--- src/rtl/snow64_vector_alu_sequencer_if.sv ---
// Request/response/ALU bundle for the vector ALU sequencer.
// slave  : sequencer view (consumes requests and ALU results, produces ALU operands and results)
// master : environment view (decode/operand read, writeback and the shared ALU)
// Signals:
//   in_valid/out_in_ready       upstream request handshake
//   in_oper, in_unsgn_or_sgn,
//   in_int_type, in_scalar      request control fields
//   in_a, in_b                  vector operands
//   out_alu_*                   chunk operands and control to the shared ALU
//   in_alu_result               combinational ALU result for the current chunk
//   out_valid/in_ready          downstream result handshake
//   out_data                    result buffer
//   out_busy                    sequencer not idle
interface snow64_vector_alu_sequencer_if #(
  parameter int unsigned WIDTH__VECTOR = 256,
  parameter int unsigned WIDTH__CHUNK  = 64
);
  logic                     in_valid;
  logic                     out_in_ready;
  logic [3:0]               in_oper;
  logic                     in_unsgn_or_sgn;
  logic [1:0]               in_int_type;
  logic                     in_scalar;
  logic [WIDTH__VECTOR-1:0] in_a;
  logic [WIDTH__VECTOR-1:0] in_b;
  logic [WIDTH__CHUNK-1:0]  out_alu_a;
  logic [WIDTH__CHUNK-1:0]  out_alu_b;
  logic [3:0]               out_alu_oper;
  logic                     out_alu_unsgn_or_sgn;
  logic [1:0]               out_alu_int_type;
  logic [WIDTH__CHUNK-1:0]  in_alu_result;
  logic                     out_valid;
  logic                     in_ready;
  logic [WIDTH__VECTOR-1:0] out_data;
  logic                     out_busy;

  modport slave (
    input  in_valid, in_oper, in_unsgn_or_sgn, in_int_type, in_scalar, in_a, in_b,
    input  in_alu_result, in_ready,
    output out_in_ready, out_alu_a, out_alu_b, out_alu_oper, out_alu_unsgn_or_sgn,
    output out_alu_int_type, out_valid, out_data, out_busy
  );

  modport master (
    output in_valid, in_oper, in_unsgn_or_sgn, in_int_type, in_scalar, in_a, in_b,
    output in_alu_result, in_ready,
    input  out_in_ready, out_alu_a, out_alu_b, out_alu_oper, out_alu_unsgn_or_sgn,
    input  out_alu_int_type, out_valid, out_data, out_busy
  );
endinterface

--- src/rtl/snow64_vector_alu_sequencer.sv ---
// Vector ALU sequencer: runs one wide vector operation through a single shared
// chunk-wide lane-split ALU, one chunk per cycle, collecting results in a buffer.
// Ports:
//   clk     clock, rising edge
//   rst     synchronous active-high reset
//   bus_io  request, ALU and result signals (see snow64_vector_alu_sequencer_if)
module snow64_vector_alu_sequencer #(
  parameter int unsigned WIDTH__VECTOR = 256,
  parameter int unsigned WIDTH__CHUNK  = 64
) (
  input logic                          clk,
  input logic                          rst,
  snow64_vector_alu_sequencer_if.slave bus_io
);

  localparam int unsigned NUM_CHUNKS = WIDTH__VECTOR / WIDTH__CHUNK;
  localparam int unsigned IdxW       = (NUM_CHUNKS > 1) ? $clog2(NUM_CHUNKS) : 1;
  localparam logic [IdxW-1:0] LastIdx = IdxW'(NUM_CHUNKS - 1);

  typedef enum logic [1:0] {StIdle, StRun, StDone} state_e;

  typedef logic [NUM_CHUNKS-1:0][WIDTH__CHUNK-1:0] vec_t;

  state_e          state_q, state_d;
  logic [IdxW-1:0] idx_q, idx_d;
  vec_t            a_q, a_d;
  vec_t            b_q, b_d;
  vec_t            data_q, data_d;
  logic [3:0]      oper_q, oper_d;
  logic            sgn_q, sgn_d;
  logic [1:0]      int_type_q, int_type_d;
  logic            scalar_q, scalar_d;

  always_ff @(posedge clk) begin
    if (rst) begin
      state_q    <= StIdle;
      idx_q      <= '0;
      a_q        <= '0;
      b_q        <= '0;
      data_q     <= '0;
      oper_q     <= '0;
      sgn_q      <= 1'b0;
      int_type_q <= '0;
      scalar_q   <= 1'b0;
    end else begin
      state_q    <= state_d;
      idx_q      <= idx_d;
      a_q        <= a_d;
      b_q        <= b_d;
      data_q     <= data_d;
      oper_q     <= oper_d;
      sgn_q      <= sgn_d;
      int_type_q <= int_type_d;
      scalar_q   <= scalar_d;
    end
  end

  always_comb begin
    state_d    = state_q;
    idx_d      = idx_q;
    a_d        = a_q;
    b_d        = b_q;
    data_d     = data_q;
    oper_d     = oper_q;
    sgn_d      = sgn_q;
    int_type_d = int_type_q;
    scalar_d   = scalar_q;

    unique case (state_q)
      StIdle: begin
        if (bus_io.in_valid) begin
          a_d        = bus_io.in_a;
          b_d        = bus_io.in_b;
          oper_d     = bus_io.in_oper;
          sgn_d      = bus_io.in_unsgn_or_sgn;
          int_type_d = bus_io.in_int_type;
          scalar_d   = bus_io.in_scalar;
          data_d     = '0;
          idx_d      = '0;
          state_d    = StRun;
        end
      end
      StRun: begin
        data_d[idx_q] = bus_io.in_alu_result;
        // idx stays on the last chunk in DONE so the ALU operands hold still
        if (scalar_q || (idx_q == LastIdx)) begin
          state_d = StDone;
        end else begin
          idx_d = idx_q + IdxW'(1);
        end
      end
      StDone: begin
        if (bus_io.in_ready) begin
          state_d = StIdle;
          idx_d   = '0;
        end
      end
      default: state_d = StIdle;
    endcase
  end

  // Ready depends on state only, so DONE never accepts in the same cycle.
  assign bus_io.out_in_ready         = (state_q == StIdle);
  assign bus_io.out_valid            = (state_q == StDone);
  assign bus_io.out_busy             = (state_q != StIdle);
  assign bus_io.out_data             = data_q;
  assign bus_io.out_alu_a            = a_q[idx_q];
  assign bus_io.out_alu_b            = b_q[idx_q];
  assign bus_io.out_alu_oper         = oper_q;
  assign bus_io.out_alu_unsgn_or_sgn = sgn_q;
  assign bus_io.out_alu_int_type     = int_type_q;

endmodule

--- src/flat_wrapper.sv ---
// flat-port wrapper written by rule: the top's interface ports become plain ports
module snow64_vector_alu_sequencer_flat 
#(
  parameter int unsigned WIDTH__VECTOR = 256,
  parameter int unsigned WIDTH__CHUNK  = 64
)
  (clk, rst, bus_io_in_valid, bus_io_in_oper, bus_io_in_unsgn_or_sgn, bus_io_in_int_type, bus_io_in_scalar, bus_io_in_a, bus_io_in_b, bus_io_in_alu_result, bus_io_in_ready, bus_io_out_in_ready, bus_io_out_alu_a, bus_io_out_alu_b, bus_io_out_alu_oper, bus_io_out_alu_unsgn_or_sgn, bus_io_out_alu_int_type, bus_io_out_valid, bus_io_out_data, bus_io_out_busy);
  snow64_vector_alu_sequencer_if #(.WIDTH__VECTOR(WIDTH__VECTOR), .WIDTH__CHUNK(WIDTH__CHUNK)) bus_io_i ();
  input logic clk;
  input logic rst;
  input wire logic [$bits(bus_io_i.in_valid)-1:0] bus_io_in_valid;
  input wire logic [$bits(bus_io_i.in_oper)-1:0] bus_io_in_oper;
  input wire logic [$bits(bus_io_i.in_unsgn_or_sgn)-1:0] bus_io_in_unsgn_or_sgn;
  input wire logic [$bits(bus_io_i.in_int_type)-1:0] bus_io_in_int_type;
  input wire logic [$bits(bus_io_i.in_scalar)-1:0] bus_io_in_scalar;
  input wire logic [$bits(bus_io_i.in_a)-1:0] bus_io_in_a;
  input wire logic [$bits(bus_io_i.in_b)-1:0] bus_io_in_b;
  input wire logic [$bits(bus_io_i.in_alu_result)-1:0] bus_io_in_alu_result;
  input wire logic [$bits(bus_io_i.in_ready)-1:0] bus_io_in_ready;
  output wire logic [$bits(bus_io_i.out_in_ready)-1:0] bus_io_out_in_ready;
  output wire logic [$bits(bus_io_i.out_alu_a)-1:0] bus_io_out_alu_a;
  output wire logic [$bits(bus_io_i.out_alu_b)-1:0] bus_io_out_alu_b;
  output wire logic [$bits(bus_io_i.out_alu_oper)-1:0] bus_io_out_alu_oper;
  output wire logic [$bits(bus_io_i.out_alu_unsgn_or_sgn)-1:0] bus_io_out_alu_unsgn_or_sgn;
  output wire logic [$bits(bus_io_i.out_alu_int_type)-1:0] bus_io_out_alu_int_type;
  output wire logic [$bits(bus_io_i.out_valid)-1:0] bus_io_out_valid;
  output wire logic [$bits(bus_io_i.out_data)-1:0] bus_io_out_data;
  output wire logic [$bits(bus_io_i.out_busy)-1:0] bus_io_out_busy;
  assign bus_io_i.in_valid = bus_io_in_valid;
  assign bus_io_i.in_oper = bus_io_in_oper;
  assign bus_io_i.in_unsgn_or_sgn = bus_io_in_unsgn_or_sgn;
  assign bus_io_i.in_int_type = bus_io_in_int_type;
  assign bus_io_i.in_scalar = bus_io_in_scalar;
  assign bus_io_i.in_a = bus_io_in_a;
  assign bus_io_i.in_b = bus_io_in_b;
  assign bus_io_i.in_alu_result = bus_io_in_alu_result;
  assign bus_io_i.in_ready = bus_io_in_ready;
  assign bus_io_out_in_ready = bus_io_i.out_in_ready;
  assign bus_io_out_alu_a = bus_io_i.out_alu_a;
  assign bus_io_out_alu_b = bus_io_i.out_alu_b;
  assign bus_io_out_alu_oper = bus_io_i.out_alu_oper;
  assign bus_io_out_alu_unsgn_or_sgn = bus_io_i.out_alu_unsgn_or_sgn;
  assign bus_io_out_alu_int_type = bus_io_i.out_alu_int_type;
  assign bus_io_out_valid = bus_io_i.out_valid;
  assign bus_io_out_data = bus_io_i.out_data;
  assign bus_io_out_busy = bus_io_i.out_busy;
  snow64_vector_alu_sequencer #(.WIDTH__VECTOR(WIDTH__VECTOR), .WIDTH__CHUNK(WIDTH__CHUNK)) u_core (.clk(clk), .rst(rst), .bus_io(bus_io_i));
endmodule
--- config.mk ---
export PLATFORM = ihp-sg13g2
export DESIGN_NAME = snow64_vector_alu_sequencer_flat
export DESIGN_NICKNAME = d
export VERILOG_FILES = /design/src/rtl/snow64_vector_alu_sequencer_if.sv /design/src/rtl/snow64_vector_alu_sequencer.sv /design/src/flat_wrapper.sv
export SDC_FILE = /design/constraint.sdc
export NUM_CORES = 2
export LEC_CHECK = 0
export BUFFER_PORTS_ARGS = -buffer_cell sg13g2_buf_2
export CAP_MARGIN = 20
export CORE_ASPECT_RATIO = 0.5
export CORE_MARGIN = 24
export CORE_UTILIZATION = 40
export DETAILED_ROUTE_END_ITERATION = 7
export HOLD_SLACK_MARGIN = 0.06
export PLACE_DENSITY = 0.68
export SYNTH_ARGS = -nofsm -noshare
export SYNTH_HDL_FRONTEND = slang
export SYNTH_SLANG_ARGS = --single-unit
--- constraint.sdc ---
create_clock -name clk -period 1.7 [get_ports clk]
set_clock_uncertainty 0.15 [all_clocks]
set_input_delay 0.085 -clock clk [delete_from_list [all_inputs] [get_ports clk]]
set_output_delay 0.085 -clock clk [all_outputs]
set_load 0.02 [all_outputs]
==> flow_summary.yaml <==
route:
  final_antenna_net_count: 0
  avgRoutedWirePerCell_um: 38.37
  vias: 44730
  first_pass_iters: 6
  wirelength_mm: 262.5
  drt_iter0_drc: 4361
  drc_errors: 0
  viasPerCell: 6.539
timing:
  max_freq_ghz: 0.5748
  rsz0062_at_grt: "yes"
  slew_headroom: 0.8711
  hold_viol: 0
  fanout_violations: 1
  period_needed_ns: 1.740
  final_max_slew_viol_count: 0
  setup_slack_ns: -0.03979
  finalSetupViolCount: 1
  tightest_slew_ns: 0.3232
  finalCritPeriodShare: 1.023
clock_tree:
  path_clk_slew_ns: 0.03
  clock_path_buffers: 3
  clock_latency_ns: 0.36
  numCtsBuffers: 115
  clock_sinks: 780
  cts_root_buffer: "buf_16"
  htreeDepth: 4
  cts_tree: "done"
grt:
  grt_usage: 0.1334
  grt_pass1_wl_mm: 365.5
  grt_pass1_vias: 43520
  antenna_found_initial: 0
  grt_remaining_overflow: 0
  grt_max_degree: 17
floorplan:
  dieArea_mm2: 0.2406
  io_pins: 982
  die_x_um: 670.1
  fp-row-count: 81
  core_area_mm2: 0.1905
  chipHeight_um: 359.1
  initial_core_util: 0.4064
  n_tap_cell: 0
layout:
  fin_nets: 7414
  area_growth_pct: 42.40
  drive_above_1_share: 0.2527
  stdcell_count: 6840
  final_area_mm2: 0.1102
placement:
  dpl_cell_area_mm2: 0.09123
  placedCellCount: 5933
  place.gp.congestion: 0.5607
  hpwl_mm: 188.6
  io_buffers: 981
logic_synthesis:
  synthesis.area_mm2: 0.07741
  yosysWarnings: 1
  yosys_most_used_dff: "dfrbpq_1"
  synthTopCellsByArea: "dfrbpq_1 (49%), a21oi_2 (7.3%), mux4_1 (6.3%)"
  postSynthAreaPerCell_um2: 20.24
  yosys.area.top_type_share: 0.4936
  synth_most_common_cell: "dfrbpq_1"
  synthTopCellsByCount: "dfrbpq_1 (780), o21ai_1 (521), nand3_1 (520)"
  synth_top_area_cell: "dfrbpq_1"
  ys_seq_elements: 780
  syn-instance-count: 3824
  synth-seq-area-share: 0.4936
  ys_types: 28
setup_path:
  critPathSlowestCell: "dlygate4sd3_1"
  crit_path_end_kind: "flop"
  cp_num_buf_inv: 6
  path_cells: "buf_2 -> dlygate4sd3_1 -> buf_4 -> buf_1 -> buf_2 -> nand3_1 -> a21oi_2 -> dlygate4sd3_1"
  worstPathRequired_ns: 1.79
  cp.arrival_ns: 1.83
  slowest_delay_ns: 0.45
  critPathKind: "in -> reg"
  cp_max_fo: 8
  startpoint_type: "input pin"
  path_delay_family: "buffers and inverters"
pwr:
  vdd_ir_drop_max_mv: 10.14
  powerDensity_mw_per_mm2: 453.7
  power_w: 0.05001
  leakage_nw: 6015
status:
  outcome: "complete, but fails checks"
  violations: "fanout limit, setup timing"
flow_run:
  drv_cap: 0
hold_path:
  hold_path_class: "in -> reg"
final timing paths:
kind / startpoint / endpoint / slack, ns / depth (start not counted)
worst max-delay path: bus_io_in_valid / u_core.b_q[105]$_SDFFE_PP0P_ / -0.04 / 8
worst min register to register: u_core.b_q[11]$_SDFFE_PP0P_ / u_core.b_q[11]$_SDFFE_PP0P_ / 0.16 / 2
worst max register to register: u_core.state_q[1]$_SDFFE_PP0P_ / u_core.b_q[105]$_SDFFE_PP0P_ / 0.06 / 8
worst min-delay path: bus_io_in_a[19] / u_core.a_q[19]$_SDFFE_PP0P_ / 0.14 / 4
layout make-up:
type / count / area (um^2)
antenna: 1 / 5.443
fill: 9363 / 80240
multi-input combinational: 2548 / 31180
sequential: 780 / 38210
timing repair buffer: 2596 / 29270
inverter: 5 / 41.73
clock buffer: 129 / 5851
clock inverter: 1 / 10.89
tie: 780 / 5661
per-stage QoR:
stage	worst slack (ns)	hold slack (ns)	utilization	setup TNS [ns]
after floorplan	0.5228	0.04200	-	0
after global placement	0.07611	0.1164	0.4787	0
after detailed placement	-0.02449	0.1201	0.4790	-0.02736
after CTS	0.01405	0.06025	0.5765	0
after global routing	-0.01680	0.02069	0.5787	-0.07427
final	-0.03979	0.1371	0.5787	-0.03979
logic make-up after synthesis:
kind of cell | count (synthesis) | share of synthesized area
AO/OA/AOI/OAI | 1496 | 0.2282
AND/OR/NAND/NOR | 923 | 0.1113
flip-flops | 780 | 0.4936
buffers and inverters | 495 | 0.1035
multiplexers | 129 | 0.06324
other | 1 | 0.00009376
report_power, final:
| group | switching, W | internal [W] |
|---|---|---|
| logic | 0.00355 | 0.00320 |
| registers | 0.000377 | 0.0260 |
| clock network | 0.00590 | 0.0110 |
layout by cell type (no fill, tap or decap), types with 2 or more instances in the layout:
cell / Yosys / routed
buf_4: 73 / 36
dfrbpq_2: 0 / 2
nand3_1: 520 / 520
nor2b_1: 130 / 130
nor2b_2: 3 / 3
buf_8: 90 / 71
o21ai_1: 521 / 521
nand2b_1: 194 / 194
buf_2: 198 / 1094
a21oi_2: 388 / 388
and3_1: 65 / 65
mux4_1: 128 / 128
buf_1: 75 / 624
a221oi_1: 192 / 192
dfrbpq_1: 780 / 778
inv_1: 3 / 3
dlygate4sd3_1: 0 / 769
and2_1: 4 / 4
nor2_1: 4 / 4
buf_16: 54 / 130
tiehi: 1 / 780
a21oi_1: 137 / 137
a21o_1: 257 / 257
worst reg2reg max path, stage by stage (launching register included):
cell	delay, ns
dfrbpq_1	0.17
or2_2	0.17
inv_8	0.06
buf_16	0.09
buf_8	0.10
buf_2	0.13
nand3_1	0.19
a21oi_2	0.09
dlygate4sd3_1	0.37
sequential cells by signal, summed over array words and instances, names as in the netlist:
signal                              cells
u_core.state_q                          2
u_core.idx_q                            2
u_core.bus_io.out_alu_oper              4
u_core.bus_io.out_alu_int_type          2
u_core.scalar_q                         1
u_core.bus_io.out_data                256
u_core.b_q                            256
u_core.bus_io.out_alu_unsgn_or_sgn      1
u_core.a_q                            256
routing by layer:
metal / wire, um / global-route usage / share of wire / up-vias
Metal5: 313 / 0.0001800 / 0.0012 / -
Metal4: 40220 / 0.05323 / 0.15 / 47
Metal3: 85480 / 0.1564 / 0.33 / 3212
Metal2: 136400 / 0.3506 / 0.52 / 21280
Metal1: - / - / - / 20190
timing repair:
| item | CTS | global route |
|---|---|---|
| endpoints found under the hold margin | 780 | 12 |
| resized for setup | 53 | 51 |
| hold buffers | 760 | 11 |
| setup endpoints to repair | 121 | 81 |
| pin swaps | 1 | 4 |
| setup buffers | 5 | 1 |
Note: power is estimated with default switching activity, not from simulation.
